<file path="src/rtl/caravel_led_pkg.sv">
// Shared definitions for the caravel LED block: register offsets, CTRL bit
// positions and the serial encoder state encoding.
package caravel_led_pkg;

  localparam logic [7:0] ADDR_CTRL     = 8'h00;
  localparam logic [7:0] ADDR_CHECK    = 8'h04;
  localparam logic [7:0] ADDR_COLOR    = 8'h08;
  localparam logic [7:0] ADDR_NUM_LEDS = 8'h0C;

  localparam int CTRL_START_BIT = 0;
  localparam int CTRL_BUSY_BIT  = 1;

  typedef enum logic [1:0] {
    ST_IDLE      = 2'd0,
    ST_SEND_HIGH = 2'd1,
    ST_SEND_LOW  = 2'd2,
    ST_LATCH     = 2'd3
  } enc_state_e;

endpackage

</file>
<file path="src/rtl/ws2812_encoder.sv">
// WS2812-style serial encoder: sends (num_leds+1) frames of {color,color,color}
// MSB first, then holds the line low for the latch period. State is exported on state_o.
module ws2812_encoder
  import caravel_led_pkg::*;
#(
  parameter int T0H_CYC  = 16,
  parameter int T1H_CYC  = 32,
  parameter int TBIT_CYC = 50,
  parameter int TRST_CYC = 2000
) (
  input  logic       clk,
  input  logic       rst,
  input  logic       start_i,
  input  logic [7:0] color_i,
  input  logic [5:0] num_leds_i,
  output logic       dout_o,
  output enc_state_e state_o
);

  localparam int CNT_MAX = (TBIT_CYC > TRST_CYC) ? TBIT_CYC : TRST_CYC;
  localparam int CW      = $clog2(CNT_MAX + 1);

  localparam logic [CW-1:0] T0H_LAST  = CW'(T0H_CYC - 1);
  localparam logic [CW-1:0] T1H_LAST  = CW'(T1H_CYC - 1);
  localparam logic [CW-1:0] TBIT_LAST = CW'(TBIT_CYC - 1);
  localparam logic [CW-1:0] TRST_LAST = CW'(TRST_CYC - 1);
  localparam logic [CW-1:0] CNT_INC   = CW'(1);

  enc_state_e    state_q, state_d;
  logic [CW-1:0] cnt_q, cnt_d;
  logic [10:0]   bits_left_q, bits_left_d;
  logic [23:0]   shift_q, shift_d;
  logic [CW-1:0] high_last;

  always_comb begin
    state_d     = state_q;
    cnt_d       = cnt_q;
    bits_left_d = bits_left_q;
    shift_d     = shift_q;
    high_last   = shift_q[23] ? T1H_LAST : T0H_LAST;
    unique case (state_q)
      ST_IDLE: begin
        if (start_i) begin
          state_d     = ST_SEND_HIGH;
          cnt_d       = '0;
          shift_d     = {3{color_i}};
          // (n+1)*24 - 1 bits remain after the first one
          bits_left_d = 11'(num_leds_i) * 11'd24 + 11'd23;
        end
      end
      ST_SEND_HIGH: begin
        cnt_d = cnt_q + CNT_INC;
        if (cnt_q == high_last) state_d = ST_SEND_LOW;
      end
      ST_SEND_LOW: begin
        if (cnt_q == TBIT_LAST) begin
          cnt_d = '0;
          if (bits_left_q == '0) begin
            state_d = ST_LATCH;
          end else begin
            state_d     = ST_SEND_HIGH;
            bits_left_d = bits_left_q - 11'd1;
            // rotating the 24-bit frame restores it after every LED
            shift_d     = {shift_q[22:0], shift_q[23]};
          end
        end else begin
          cnt_d = cnt_q + CNT_INC;
        end
      end
      ST_LATCH: begin
        if (cnt_q == TRST_LAST) begin
          state_d = ST_IDLE;
          cnt_d   = '0;
        end else begin
          cnt_d = cnt_q + CNT_INC;
        end
      end
      default: state_d = ST_IDLE;
    endcase
  end

  always_ff @(posedge clk or posedge rst) begin
    if (rst) begin
      state_q     <= ST_IDLE;
      cnt_q       <= '0;
      bits_left_q <= '0;
      shift_q     <= '0;
    end else begin
      state_q     <= state_d;
      cnt_q       <= cnt_d;
      bits_left_q <= bits_left_d;
      shift_q     <= shift_d;
    end
  end

  assign dout_o  = (state_q == ST_SEND_HIGH);
  assign state_o = state_q;

endmodule

</file>
<file path="src/rtl/caravel.sv">
// Caravel user block: Wishbone LED registers driving user pads.
// Optional serial LED encoder is compiled in with `define LED_SERIAL_EN.
module caravel
  import caravel_led_pkg::*;
#(
  parameter int T0H_CYC  = 16,
  parameter int T1H_CYC  = 32,
  parameter int TBIT_CYC = 50,
  parameter int TRST_CYC = 2000
) (
  input  logic        wb_clk_i,
  input  logic        wb_rst_i,
  input  logic        wbs_cyc_i,
  input  logic        wbs_stb_i,
  input  logic        wbs_we_i,
  input  logic [3:0]  wbs_sel_i,
  input  logic [31:0] wbs_adr_i,
  input  logic [31:0] wbs_dat_i,
  output logic        wbs_ack_o,
  output logic [31:0] wbs_dat_o,
  output logic [37:0] io_out,
  output logic [37:0] io_oeb
);

  // Wishbone: ack_q rises the cycle after cyc&stb and lasts one cycle; a write
  // commits at the end of the ack cycle, so its effect is visible one cycle later.
  logic        ack_q, ack_d;
  logic [15:0] check_q, check_d;
  logic [7:0]  color_q, color_d;
  logic [5:0]  num_leds_q, num_leds_d;
  logic        pixel_q, pixel_d;

  logic        req, wr_en, start, busy, line;
  logic [7:0]  offs;
  logic [31:0] rdata;
  enc_state_e  enc_state;
  logic        unused_wb;

  assign req       = wbs_cyc_i & wbs_stb_i;
  assign offs      = wbs_adr_i[7:0];
  assign wr_en     = ack_q & req & wbs_we_i;
  assign start     = wr_en & (offs == ADDR_CTRL) & wbs_sel_i[0] & wbs_dat_i[CTRL_START_BIT];
  assign unused_wb = ^{wbs_adr_i[31:8], wbs_sel_i[3:2], wbs_dat_i[31:16]};

`ifdef LED_SERIAL_EN
  ws2812_encoder #(
    .T0H_CYC (T0H_CYC),
    .T1H_CYC (T1H_CYC),
    .TBIT_CYC(TBIT_CYC),
    .TRST_CYC(TRST_CYC)
  ) u_enc (
    .clk       (wb_clk_i),
    .rst       (wb_rst_i),
    .start_i   (start),
    .color_i   (color_q),
    .num_leds_i(num_leds_q),
    .dout_o    (line),
    .state_o   (enc_state)
  );
`else
  localparam int unused_timing = T0H_CYC + T1H_CYC + TBIT_CYC + TRST_CYC;
  logic unused_start;
  assign unused_start = start;
  assign enc_state    = ST_IDLE;
  assign line         = 1'b0;
`endif

  assign busy = (enc_state != ST_IDLE);

  always_comb begin
    ack_d      = req & ~ack_q;
    check_d    = check_q;
    color_d    = color_q;
    num_leds_d = num_leds_q;
    pixel_d    = 1'b0;
    if (wr_en) begin
      unique case (offs)
        ADDR_CHECK: begin
          if (wbs_sel_i[0]) check_d[7:0]  = wbs_dat_i[7:0];
          if (wbs_sel_i[1]) check_d[15:8] = wbs_dat_i[15:8];
        end
        ADDR_COLOR: begin
          if (wbs_sel_i[0]) color_d = wbs_dat_i[7:0];
          pixel_d = 1'b1;
        end
        ADDR_NUM_LEDS: begin
          if (wbs_sel_i[0]) num_leds_d = wbs_dat_i[5:0];
        end
        default: ;
      endcase
    end
  end

  always_comb begin
    rdata = '0;
    if (ack_q) begin
      unique case (offs)
        ADDR_CTRL:     rdata[CTRL_BUSY_BIT] = busy;
        ADDR_CHECK:    rdata[15:0] = check_q;
        ADDR_COLOR:    rdata[7:0]  = color_q;
        ADDR_NUM_LEDS: rdata[5:0]  = num_leds_q;
        default:       rdata = '0;
      endcase
    end
  end

  always_ff @(posedge wb_clk_i or posedge wb_rst_i) begin
    if (wb_rst_i) begin
      ack_q      <= 1'b0;
      check_q    <= '0;
      color_q    <= '0;
      num_leds_q <= '0;
      pixel_q    <= 1'b0;
    end else begin
      ack_q      <= ack_d;
      check_q    <= check_d;
      color_q    <= color_d;
      num_leds_q <= num_leds_d;
      pixel_q    <= pixel_d;
    end
  end

  assign wbs_ack_o = ack_q;
  assign wbs_dat_o = rdata;
  assign io_out    = {6'b0, check_q, 6'b0, line, pixel_q, color_q};
  assign io_oeb    = {6'h3F, 32'h0};

endmodule

</file>
<file path="config.mk">
export PLATFORM = asap7
export DESIGN_NAME = caravel
export DESIGN_NICKNAME = d
export VERILOG_FILES = /design/src/rtl/caravel_led_pkg.sv /design/src/rtl/ws2812_encoder.sv /design/src/rtl/caravel.sv
export SDC_FILE = /design/constraint.sdc
export NUM_CORES = 1
export LEC_CHECK = 0
export BUFFER_PORTS_ARGS = -buffer_cell BUFx2_ASAP7_75t_R
export CORE_AREA = 1 1 11.6 8.7
export CORNER = WC
export CTS_BUF_LIST = BUFx4_ASAP7_75t_R BUFx8_ASAP7_75t_R BUFx16f_ASAP7_75t_R
export DETAILED_ROUTE_END_ITERATION = 10
export DIE_AREA = 0 0 12.6 9.7
export GPL_TIMING_DRIVEN = 0
export PLACE_DENSITY_LB_ADDON = 0.05
export SYNTH_ARGS = -nofsm -noshare
export SYNTH_HDL_FRONTEND = slang
export SYNTH_HIERARCHICAL = 1
export SYNTH_MINIMUM_KEEP_SIZE = 0
export SYNTH_SLANG_ARGS = --single-unit
export TNS_END_PERCENT = 1
</file>
<file path="constraint.sdc">
# times in ps, capacitances in fF
create_clock -name wb_clk_i -period 730 [get_ports wb_clk_i]
set_input_delay 146 -clock wb_clk_i [delete_from_list [all_inputs] [get_ports wb_clk_i]]
set_output_delay 146 -clock wb_clk_i [all_outputs]
set_load 10 [all_outputs]
</file>
==> metrics, run 1 <==
run status completed; clock insertion delay at the later pin of the skew report between 70 and 80 ps; number of clock buffers inserted by TritonCTS 5; Post-synth ARST share 1.00; sequential share of the synthesized area 0.394; Worst Path Class, Setup input pin to primary output; startpoint class of the critical path input pin; worst hold-check path type input pin to asynchronous set/reset pin; post-CTS setup repair buffer count 0; Routed WL 764 um; total negative slack for setup checks 0 ps; global-route wire length before repair approximately 1.2 mm; utilization of the core after routing 0.540; setup clock skew after layout roughly 3.7 ps; initial standard-cell utilization of the core 0.386; Detail Route M3 WL about 320 um; via density per instance 5.29; Cells after DPL between 400 and 500; Net count, final a little over 500; worst hold margin 89.1 ps; actual transition at the worst max-transition pin ~130 ps; vias after detailed routing about 2600; dpl cell area 42.1 um2; post-placement setup slack about 62 ps; data required time at the worst endpoint approximately 580 ps; crit path capture type primary output; quantity of I/O buffers inserted on ports 72; total non-filler cell area in the finished layout 43.0 um2; clock root cell BUFx4_ASAP7_75t_R; setup slack of the critical path after layout 59.9 ps; fin crit share 0.918; Final Hold Viols 0; Area Growth Syn to Fin 39.9%; library cell appearing most often on the critical path BUFx2_ASAP7_75t_R; Power Dens Cells just over 2000 nW/um2; final estimated routing congestion in global placement ~0.55; cell with the biggest individual delay on the critical path OR5x2_ASAP7_75t_R; critical path arrival roughly 520 ps; post-synth top area share 0.394; achievable clock frequency about 1.5 GHz; Max-Slew Margin vs Limit 0.608; first-pass detailed-route iteration total 2; critical path fanouts, max 10; DRC violation count after routing 0; gate count after technology mapping between 200 and 300; delay contributed by the slowest stage of the critical path around 87 ps; Clock Pin Slew Worst Setup and Hold Paths roughly 33 ps; most common cell in the netlist BUFx2_ASAP7_75t_R; worst-path cell chain BUFx2 > OR4x2 > OR5x2 > BUFx3 > BUFx4f > OAI21x1 > BUFx2; clock tree from TritonCTS done; total global routing track utilization 0.0752; number of global-route vias before repair 2400; post-DP HPWL 611 um; area of the die about 120 um2; final-report setup violation count 0; most common library cells after synthesis 71 x BUFx2_ASAP7_75t_R, 37 x INVx1_ASAP7_75t_R, 32 x DFFASRHQNx1_ASAP7_75t_R, 32 x OA21x2_ASAP7_75t_R, 22 x AO21x1_ASAP7_75t_R; number of distinct library cell variants in the gate-level netlist after synthesis 23; Iter 0 DRT Violations 61; library cell occupying the most area in the post-synthesis netlist DFFASRHQNx1_ASAP7_75t_R; Final Slew Violations 0; core outline area between 70 and 80 um2; chip width 12.6 um; static power due to leakage around 580 nW; hold buffer count at CTS 0; count of state elements after synthesis 32; RSZ-0062 raised after global routing no; proportion of layout cells with a drive suffix above 1 0.473; total number of yosys warnings 32; number of clock sinks 32; Avg WL per Cell 1.56 um; largest voltage drop on the vdd net 0.683 mV; pin count of the biggest net entering global routing 18; total number of H-tree levels 2; vertical extent of the die a little under 10 um; length of routed M4 wiring 115 um; number of nets with antenna violations after detailed routing 0; cell area after technology mapping a little over 30 um2; post-route non-filler standard cell count around 490; Rows 28; time the final worst path needs with I/O delays and setup 670 ps; number of diodes added for antenna fixing 0; ys flop type DFFASRHQNx1_ASAP7_75t_R; PostCTS Resize Cnt 0; average cell area after synthesis between 0.1 and 0.15 um2; routed length on M2 approximately 270 um; IO Count 182; total congestion overflow 0; reported max-cap violation count 0; Max clock buf depth 2; overall power of the completed layout approximately 0.089 mW; cell types occupying the most area after synthesis DFFASRHQNx1_ASAP7_75t_R 39%, BUFx2_ASAP7_75t_R 17%, OA21x2_ASAP7_75t_R 11%
path summary, 6_finish.rpt:
kind                                  to  depth (start not counted)    startpoint  slack [ps]
setup / recovery            wbs_dat_o[1]                          7  wbs_adr_i[1]          60
hold / removal             num_leds_q[3]                          2      wb_rst_i          89
setup reg to reg           num_leds_q[1]                          6     wbs_ack_o         310
hold reg to reg               color_q[2]                          2    color_q[2]         109
max in group asynchronous     check_q[4]                          3      wb_rst_i         538
min in group wb_clk_i          wbs_ack_o                          2     wbs_cyc_i          98
per-layer routing:
metal	vias up	share of wire	global-route usage
M1	1020	-	-
M6	0	0	0
M3	220	0.41	0.129
M7	-	0	0
M2	1269	0.36	0.159
M4	79	0.15	0.0457
M5	0	0.073	0.0394
layout make-up:
type / instances / area (um2)
multi-input cells: 107 / 11.0
tie cells: 99 / 4.33
repair buffers: 73 / 5.45
inverters: 38 / 1.69
clock inverters: 1 / 0.0729
plain buffers: 76 / 5.82
clock buffers: 7 / 0.860
fillers: 495 / 36.6
flip-flops and latches: 32 / 12.1
well taps: 56 / 1.63
layout by cell type (no fill, tap or decap), types with 3 or more instances in the layout:
master | netlist | routed
NOR2x1_ASAP7_75t_R | 11 | 11
OAI21x1_ASAP7_75t_R | 14 | 14
TIEHIx1_ASAP7_75t_R | 1 | 38
BUFx6f_ASAP7_75t_R | 3 | 3
TIELOx1_ASAP7_75t_R | 1 | 61
BUFx2_ASAP7_75t_R | 71 | 143
OR5x2_ASAP7_75t_R | 5 | 5
OA22x2_ASAP7_75t_R | 4 | 4
AO21x1_ASAP7_75t_R | 22 | 22
DFFASRHQNx1_ASAP7_75t_R | 32 | 32
INVx1_ASAP7_75t_R | 37 | 36
AND5x1_ASAP7_75t_R | 5 | 5
OR2x2_ASAP7_75t_R | 3 | 3
BUFx4_ASAP7_75t_R | 0 | 5
OA21x2_ASAP7_75t_R | 32 | 32
NAND2x1_ASAP7_75t_R | 4 | 4
sequential cells by signal, summed over array words and instances, names as in the netlist:
signal and flops:
num_leds_q 6, check_q 16, pixel_q 1, wbs_ack_o 1
color_q 8
report_power, final:
part           leakage (nW)  switching (mW)  internal, mW  total, mW
Sequential             68.1        0.000106        0.0255     0.0257
Combinational           498          0.0244       0.00692     0.0318
Clock                  15.9          0.0139        0.0173     0.0312
cells by family after synthesis:
kind of cell,Yosys count,synth area share
simple gates,33,0.109
buf+inv,114,0.244
compound gates,74,0.250
flops,32,0.394
other cells,2,0.00284
critical path, delay by kind of cell:
family | cells | cell delay (ps)
buffers and inverters | 4 | 180
and+or+nand+nor | 2 | 169
AOI/OAI and AO/OA | 1 | 21
No activity file was read; power rests on OpenSTA's default activity.
==> inputs of run 2 (changes only) <==
--- a/config.mk
+++ b/config.mk
@@ -5,12 +5,13 @@
 export SDC_FILE = /design/constraint.sdc
 export NUM_CORES = 1
 export LEC_CHECK = 0
+export ABC_AREA = 1
 export BUFFER_PORTS_ARGS = -buffer_cell BUFx2_ASAP7_75t_R
-export CORE_AREA = 1 1 11.6 8.7
+export CORE_AREA = 1 1 12.5 9.3
 export CORNER = WC
 export CTS_BUF_LIST = BUFx4_ASAP7_75t_R BUFx8_ASAP7_75t_R BUFx16f_ASAP7_75t_R
 export DETAILED_ROUTE_END_ITERATION = 10
-export DIE_AREA = 0 0 12.6 9.7
+export DIE_AREA = 0 0 13.5 10.3
 export GPL_TIMING_DRIVEN = 0
 export PLACE_DENSITY_LB_ADDON = 0.05
 export SYNTH_ARGS = -nofsm -noshare
==> run 2 against run 1 <==
Critical path depth rose by 1. Critical endpoint is now wbs_dat_o[4]. Cell area rose by 13%. Highest routed layer unchanged. Clock skew rose by 0.51 ps. Critical path type unchanged.
==> metrics, run 2 <==
run status completed (unchanged); chip width 13.5 um (was 12.6 um); area of the die 139 um2 (was 122 um2); Final Hold Viols 0 (unchanged); initial standard-cell utilization of the core 0.389 (was 0.386); pin count of the biggest net entering global routing 21 (was 18); number of nets with antenna violations after detailed routing 0 (unchanged); combinational group share of total power 0.341 (was 0.359); setup slack of the critical path after layout 105 ps (was 59.9 ps); startpoint class of the critical path input pin (unchanged); largest voltage drop on the vdd net 0.551 mV (was 0.683 mV); reported max-cap violation count 0 (unchanged); final estimated routing congestion in global placement 0.559 (was 0.547); post-DP HPWL 653 um (was 611 um); first-pass detailed-route iteration total 3 (was 2); global-route wire length before repair 1.22 mm (was 1.17 mm); quantity of I/O buffers inserted on ports 72 (unchanged); switching fraction of total power 0.399 (was 0.433); gate count after technology mapping 276 (was 255); clock insertion delay at the later pin of the skew report 77 ps (about the same); number of clock buffers inserted by TritonCTS 5 (unchanged); Power Dens Cells 2030 nW/um2 (was 2060 nW/um2); P_sw 0.0394 mW (was 0.0384 mW); Sequential Area 12.1 um2 (unchanged); RSZ-0062 raised after global routing no (unchanged); critical path fanouts, max 10 (unchanged); total global routing track utilization 0.0697 (was 0.0752); post-synth top area share 0.336 (was 0.394); Clock Pin Slew Worst Setup and Hold Paths 30 ps (was 33 ps); Max-Slew Margin vs Limit 0.628 (was 0.608); Iter 0 DRT Violations 56 (was 61); library cell occupying the most area in the post-synthesis netlist DFFASRHQNx1_ASAP7_75t_R (unchanged); actual transition at the worst max-transition pin 119 ps (was 125 ps); setup clock skew after layout 4.17 ps (was 3.66 ps); worst-case register-to-register setup slack 340 ps (was 310 ps); total congestion overflow 0 (unchanged); crit path capture type primary output (unchanged); most frequent cells in the layout 140 x BUFx2_ASAP7_75t_R, 61 x TIELOx1_ASAP7_75t_R, 38 x TIEHIx1_ASAP7_75t_R, 32 x NAND3x1_ASAP7_75t_R, 32 x DFFASRHQNx1_ASAP7_75t_R (was 143 x BUFx2_ASAP7_75t_R, 61 x TIELOx1_ASAP7_75t_R, 38 x TIEHIx1_ASAP7_75t_R, 36 x INVx1_ASAP7_75t_R); average cell area after synthesis 0.131 um2 (was 0.121 um2); number of clock sinks 32 (unchanged); sequential share of power 0.353 (was 0.290); total number of yosys warnings 32 (unchanged); register bank with the most flops check_q (unchanged); largest registers in the final layout check_q x16, color_q x8, num_leds_q x6 (unchanged); post-placement setup slack 103 ps (was 61.8 ps); fin crit share 0.857 (was 0.918); achievable clock frequency 1.60 GHz (was 1.49 GHz); clock root cell BUFx4_ASAP7_75t_R (unchanged); utilization of the core after routing 0.524 (was 0.540); Final Slew Violations 0 (unchanged); number of diodes added for antenna fixing 0 (unchanged); ys flop type DFFASRHQNx1_ASAP7_75t_R (unchanged); clock tree from TritonCTS done (unchanged); count of state elements after synthesis 32 (unchanged); area taken by multi-input logic gates 16.3 um2 (was 11.0 um2); Net count, final 527 (was 505); total number of H-tree levels 2 (unchanged); final-report setup violation count 0 (unchanged); vias after detailed routing 2670 (was 2588); Avg WL per Cell 1.53 um (was 1.56 um); via density per instance 5.18 (was 5.29); sequential share of the synthesized area 0.336 (was 0.394); time the final worst path needs with I/O delays and setup 625 ps (was 670 ps); proportion of layout cells with a drive suffix above 1 0.382 (was 0.473); share of total power in the clock network 0.307 (was 0.351); DRC violation count after routing 0 (unchanged); critical path arrival 479 ps (was 524 ps); total negative slack for setup checks 0 ps (unchanged); worst hold-check path type flop to flop (was input pin to asynchronous set/reset pin); static power due to leakage 603 nW (was 582 nW); Largest register FFs 16 (unchanged); cell area after technology mapping 36.1 um2 (was 30.7 um2); most common cell after layout, fill and taps aside BUFx2_ASAP7_75t_R (unchanged); hold buffer count at CTS 0 (unchanged); number of distinct library cell variants in the gate-level netlist after synthesis 23 (unchanged); number of global-route vias before repair 2510 (was 2400); PostCTS Resize Cnt 0 (unchanged); Max clock buf depth 2 (unchanged); data required time at the worst endpoint 584 ps (about the same); final-layout fill cell count 554 (was 495); core outline area 92.7 um2 (was 79.6 um2); Post-synth ARST share 1.00 (unchanged); Routed WL 789 um (was 764 um); IO Count 182 (unchanged); most common cell in the netlist BUFx2_ASAP7_75t_R (unchanged); cell types occupying the most area after synthesis DFFASRHQNx1_ASAP7_75t_R 34%, NAND3x1_ASAP7_75t_R 14%, BUFx2_ASAP7_75t_R 14% (was DFFASRHQNx1_ASAP7_75t_R 39%, BUFx2_ASAP7_75t_R 17%, OA21x2_ASAP7_75t_R 11%); Area Growth Syn to Fin 34.8% (was 39.9%); most common library cells after synthesis 68 x BUFx2_ASAP7_75t_R, 32 x DFFASRHQNx1_ASAP7_75t_R, 32 x NAND3x1_ASAP7_75t_R (was 71 x BUFx2_ASAP7_75t_R, 37 x INVx1_ASAP7_75t_R, 32 x DFFASRHQNx1_ASAP7_75t_R, 32 x OA21x2_ASAP7_75t_R, 22 x AO21x1_ASAP7_75t_R); post-CTS setup repair buffer count 0 (unchanged); internal cell power 0.0588 mW (was 0.0497 mW); Rows 30 (was 28); Worst Path Class, Setup input pin to primary output (unchanged); vertical extent of the die 10.3 um (was 9.70 um)
## run 2: cell types whose count changed after synthesis, sizes merged, moves of 8 or more
cell   change
OA21      -32
AO21      -14
NOR2      +10
NAND2     +16
NOR3      +12
NAND3     +32
INV        -8
OAI21      +9
## run 2: final cells by class
class                      instances  share of cell area
multi-input combinational        133               0.335
tie                               99              0.0891
sequential                        32               0.249
inverter                          30              0.0273
tap                               60              0.0360
clock buffer                       8              0.0183
timing repair buffer              74               0.116
buffer                            79               0.129
## run 2: routing by layer
| metal | routed length [um] | track usage | vias to the layer above |
|---|---|---|---|
| M1 | - | - | 1061 |
| M2 | 311 | 0.156 | 1339 |
| M3 | 325 | 0.121 | 188 |
| M4 | 97 | 0.0376 | 82 |
| M5 | 54 | 0.0310 | 0 |
| M6 | 0 | 0 | 0 |
| M7 | 0 | 0 | - |
## run 2: path summary, 6_finish.rpt
path | start | endpoint | cells past startpoint
max | wbs_adr_i[0] | wbs_dat_o[4] | 8
min reg2reg | num_leds_q[1] | num_leds_q[1] | 1
min | num_leds_q[1] | num_leds_q[1] | 1
max reg2reg | wbs_ack_o | check_q[0] | 7
min in group asynchronous | wb_rst_i | wbs_ack_o | 3
max in group asynchronous | wb_rst_i | color_q[5] | 4
## run 2: kinds of logic after synthesis
family | after synthesis | share of synthesized area
other cells | 2 | 0.00243
compound gates | 38 | 0.118
flops | 32 | 0.336
simple gates | 95 | 0.333
buf+inv | 109 | 0.210
## run 2: worst max-delay path, cell delays in order
cell and delay [ps]:
BUFx2_ASAP7_75t_R 21, NOR2x1_ASAP7_75t_R 34, NAND2x1_ASAP7_75t_R 74, NOR2x2_ASAP7_75t_R 60, BUFx12f_ASAP7_75t_R 46, NAND2x1_ASAP7_75t_R 21, AOI21x1_ASAP7_75t_R 18, BUFx2_ASAP7_75t_R 56
## run 2: stage by stage
stage               std cells  area (um2)  total power, mW  hold WS, ps
finish                    515        48.6           0.0988         79.8
detailed placement        507        47.7           0.0691         81.3
global route              515        48.6            0.102         84.2
floorplan                 373        40.3           0.0646         77.5
global placement          505        47.3           0.0686         80.6
CTS                       515        48.6           0.0988         81.1
## run 2: power groups by stage
| stage | clock network, mW | registers (mW) | logic [mW] |
|---|---|---|---|
| after floorplan | 0 | 0.0359 | 0.0288 |
| after global placement | 0 | 0.0359 | 0.0327 |
| after detailed placement | 0 | 0.0358 | 0.0333 |
| after CTS | 0.0306 | 0.0349 | 0.0333 |
| after global routing | 0.0319 | 0.0348 | 0.0347 |
| final | 0.0303 | 0.0349 | 0.0336 |
==> inputs of run 3 (changes only) <==
--- a/config.mk
+++ b/config.mk
@@ -7,11 +7,11 @@
 export LEC_CHECK = 0
 export ABC_AREA = 1
 export BUFFER_PORTS_ARGS = -buffer_cell BUFx2_ASAP7_75t_R
-export CORE_AREA = 1 1 12.5 9.3
+export CORE_AREA = 1 1 10.6 10.8
 export CORNER = WC
 export CTS_BUF_LIST = BUFx4_ASAP7_75t_R BUFx8_ASAP7_75t_R BUFx16f_ASAP7_75t_R
 export DETAILED_ROUTE_END_ITERATION = 10
-export DIE_AREA = 0 0 13.5 10.3
+export DIE_AREA = 0 0 11.6 11.8
 export GPL_TIMING_DRIVEN = 0
 export PLACE_DENSITY_LB_ADDON = 0.05
 export SYNTH_ARGS = -nofsm -noshare
==> run 3 against run 2 <==
Sequential share of layout area down 0.097 points. Via count fell by 2.5%. Sequential power about the same.
==> metrics, run 3 (synthesis results as in run 2) <==
run status completed (unchanged); register bank with the most flops check_q (unchanged); utilization of the core after routing 0.525 (was 0.524); post-DP HPWL 636 um (was 653 um); via density per instance 4.95 (was 5.18); post-placement setup slack 104 ps (was 103 ps); final estimated routing congestion in global placement 0.524 (was 0.559); global-route wire length before repair 1.19 mm (was 1.22 mm); number of nets with antenna violations after detailed routing 0 (unchanged); worst hold-check path type flop to flop (unchanged); reported max-cap violation count 0 (unchanged); clock root cell BUFx4_ASAP7_75t_R (unchanged); static power due to leakage 600 nW (was 603 nW); data required time at the worst endpoint 584 ps (about the same); vertical extent of the die 11.8 um (was 10.3 um); Final Hold Viols 0 (unchanged); largest voltage drop on the vdd net 0.758 mV (was 0.551 mV); RSZ-0062 raised after global routing no (unchanged); total global routing track utilization 0.0689 (was 0.0697); proportion of layout cells with a drive suffix above 1 0.381 (was 0.382); number of clock sinks 32 (unchanged); first-pass detailed-route iteration total 4 (was 3); startpoint class of the critical path input pin (unchanged); worst r2r src wbs_ack_o (unchanged); critical path arrival 479 ps (about the same); quantity of I/O buffers inserted on ports 72 (unchanged); DRC violation count after routing 0 (unchanged); final-layout fill cell count 552 (was 554); Max-Slew Margin vs Limit 0.625 (was 0.628); Area Growth Syn to Fin 35.3% (was 34.8%); Rows 36 (was 30); most frequent cells in the layout 140 x BUFx2_ASAP7_75t_R, 61 x TIELOx1_ASAP7_75t_R, 38 x TIEHIx1_ASAP7_75t_R, 32 x NAND3x1_ASAP7_75t_R, 32 x DFFASRHQNx1_ASAP7_75t_R (unchanged); chip width 11.6 um (was 13.5 um); most common cell after layout, fill and taps aside BUFx2_ASAP7_75t_R (unchanged); actual transition at the worst max-transition pin 120 ps (was 119 ps); setup clock skew after layout 2.71 ps (was 4.17 ps); Worst Path Class, Setup input pin to primary output (unchanged); number of global-route vias before repair 2460 (was 2510); Iter 0 DRT Violations 40 (was 56); hold buffer count at CTS 0 (unchanged); Routed WL 770 um (was 789 um); number of clock buffers inserted by TritonCTS 5 (unchanged); Largest register FFs 16 (unchanged); critical path fanouts, max 10 (unchanged); total negative slack for setup checks 0 ps (unchanged); total number of H-tree levels 2 (unchanged); total congestion overflow 0 (unchanged); Max clock buf depth 2 (unchanged); core outline area 92.9 um2 (was 92.7 um2); fin crit share 0.856 (was 0.857); Net count, final 526 (was 527); overall power of the completed layout 0.0982 mW (was 0.0988 mW); crit path capture type primary output (unchanged); post-CTS setup repair buffer count 0 (unchanged); largest registers in the final layout check_q x16, color_q x8, num_leds_q x6 (unchanged); Sequential Area 12.1 um2 (unchanged); area taken by multi-input logic gates 16.3 um2 (unchanged); IO Count 182 (unchanged); crit path from wbs_adr_i[0] (unchanged); Avg WL per Cell 1.46 um (was 1.53 um); clock insertion delay at the later pin of the skew report 77 ps (about the same); Power Dens Cells 2010 nW/um2 (was 2030 nW/um2); Final Slew Violations 0 (unchanged); clock tree from TritonCTS done (unchanged); pin count of the biggest net entering global routing 20 (was 21); vias after detailed routing 2603 (was 2670); initial standard-cell utilization of the core 0.388 (was 0.389); time the final worst path needs with I/O delays and setup 625 ps (about the same); Clock Pin Slew Worst Setup and Hold Paths 33 ps (was 30 ps); area of the die 137 um2 (was 139 um2); setup slack of the critical path after layout 105 ps (about the same); Worst Hold Launch num_leds_q[1] (unchanged); PostCTS Resize Cnt 0 (unchanged); final-report setup violation count 0 (unchanged); achievable clock frequency 1.60 GHz (about the same); number of diodes added for antenna fixing 0 (unchanged)
==> run 3: changes by cell type in the layout (fill, tap and decap cells not counted) <==
cell                previous run  this run
BUFx6f_ASAP7_75t_R             4         3
INVx4_ASAP7_75t_R              0         1
BUFx4_ASAP7_75t_R              7         6
==> run 3: critical path, stage by stage <==
cell and delay, ps:
BUFx2_ASAP7_75t_R 21, NOR2x1_ASAP7_75t_R 34, NAND2x1_ASAP7_75t_R 74, NOR2x2_ASAP7_75t_R 59
BUFx12f_ASAP7_75t_R 46, NAND2x1_ASAP7_75t_R 22, AOI21x1_ASAP7_75t_R 17, BUFx2_ASAP7_75t_R 55
==> run 3: report_power, final <==
| part | switching [mW] | internal [mW] |
|---|---|---|
| logic | 0.0259 | 0.00707 |
| clock network | 0.0142 | 0.0157 |
| registers | 0.000189 | 0.0345 |
| total | 0.0403 | 0.0573 |
==> run 3: layout make-up <==
| cell class | instances | area share |
|---|---|---|
| Buffer | 79 | 0.128 |
| Clock buffer | 7 | 0.0161 |
| Clock inverter | 1 | 0.00179 |
| Inverter | 30 | 0.0272 |
| Multi-Input combinational cell | 133 | 0.333 |
| Sequential cell | 32 | 0.249 |
| Tap cell | 72 | 0.0430 |
| Tie cell | 99 | 0.0887 |
| Timing Repair Buffer | 73 | 0.113 |
==> run 3: stage by stage <==
| stage | hold WS, ps | cells | instance area, um2 |
|---|---|---|---|
| global placement | 80.6 | 517 | 47.7 |
| global route | 84.8 | 526 | 48.8 |
| floorplan | 77.5 | 373 | 40.3 |
| CTS | 81.8 | 526 | 48.8 |
| detailed placement | 82.0 | 518 | 47.9 |
| finish | 81.1 | 526 | 48.8 |
==> run 3: final timing paths <==
check,end,slack (ps),depth (start not counted)
hold / removal,num_leds_q[1],81,1
setup / recovery,wbs_dat_o[4],105,8
min in group asynchronous,check_q[11],87,2
max in group asynchronous,check_q[5],554,3
hold reg to reg,num_leds_q[1],81,1
setup reg to reg,check_q[3],344,7
==> run 3: routing by layer <==
metal / share of wire / wire length (um) / vias to the layer above / GRT usage
M2: 0.37 / 282 / 1289 / 0.148
M7: 0 / 0 / - / 0
M5: 0.090 / 69 / 0 / 0.0328
M4: 0.10 / 77 / 86 / 0.0294
M6: 0 / 0 / 0 / 0
M1: - / - / 1059 / -
M3: 0.44 / 340 / 169 / 0.131
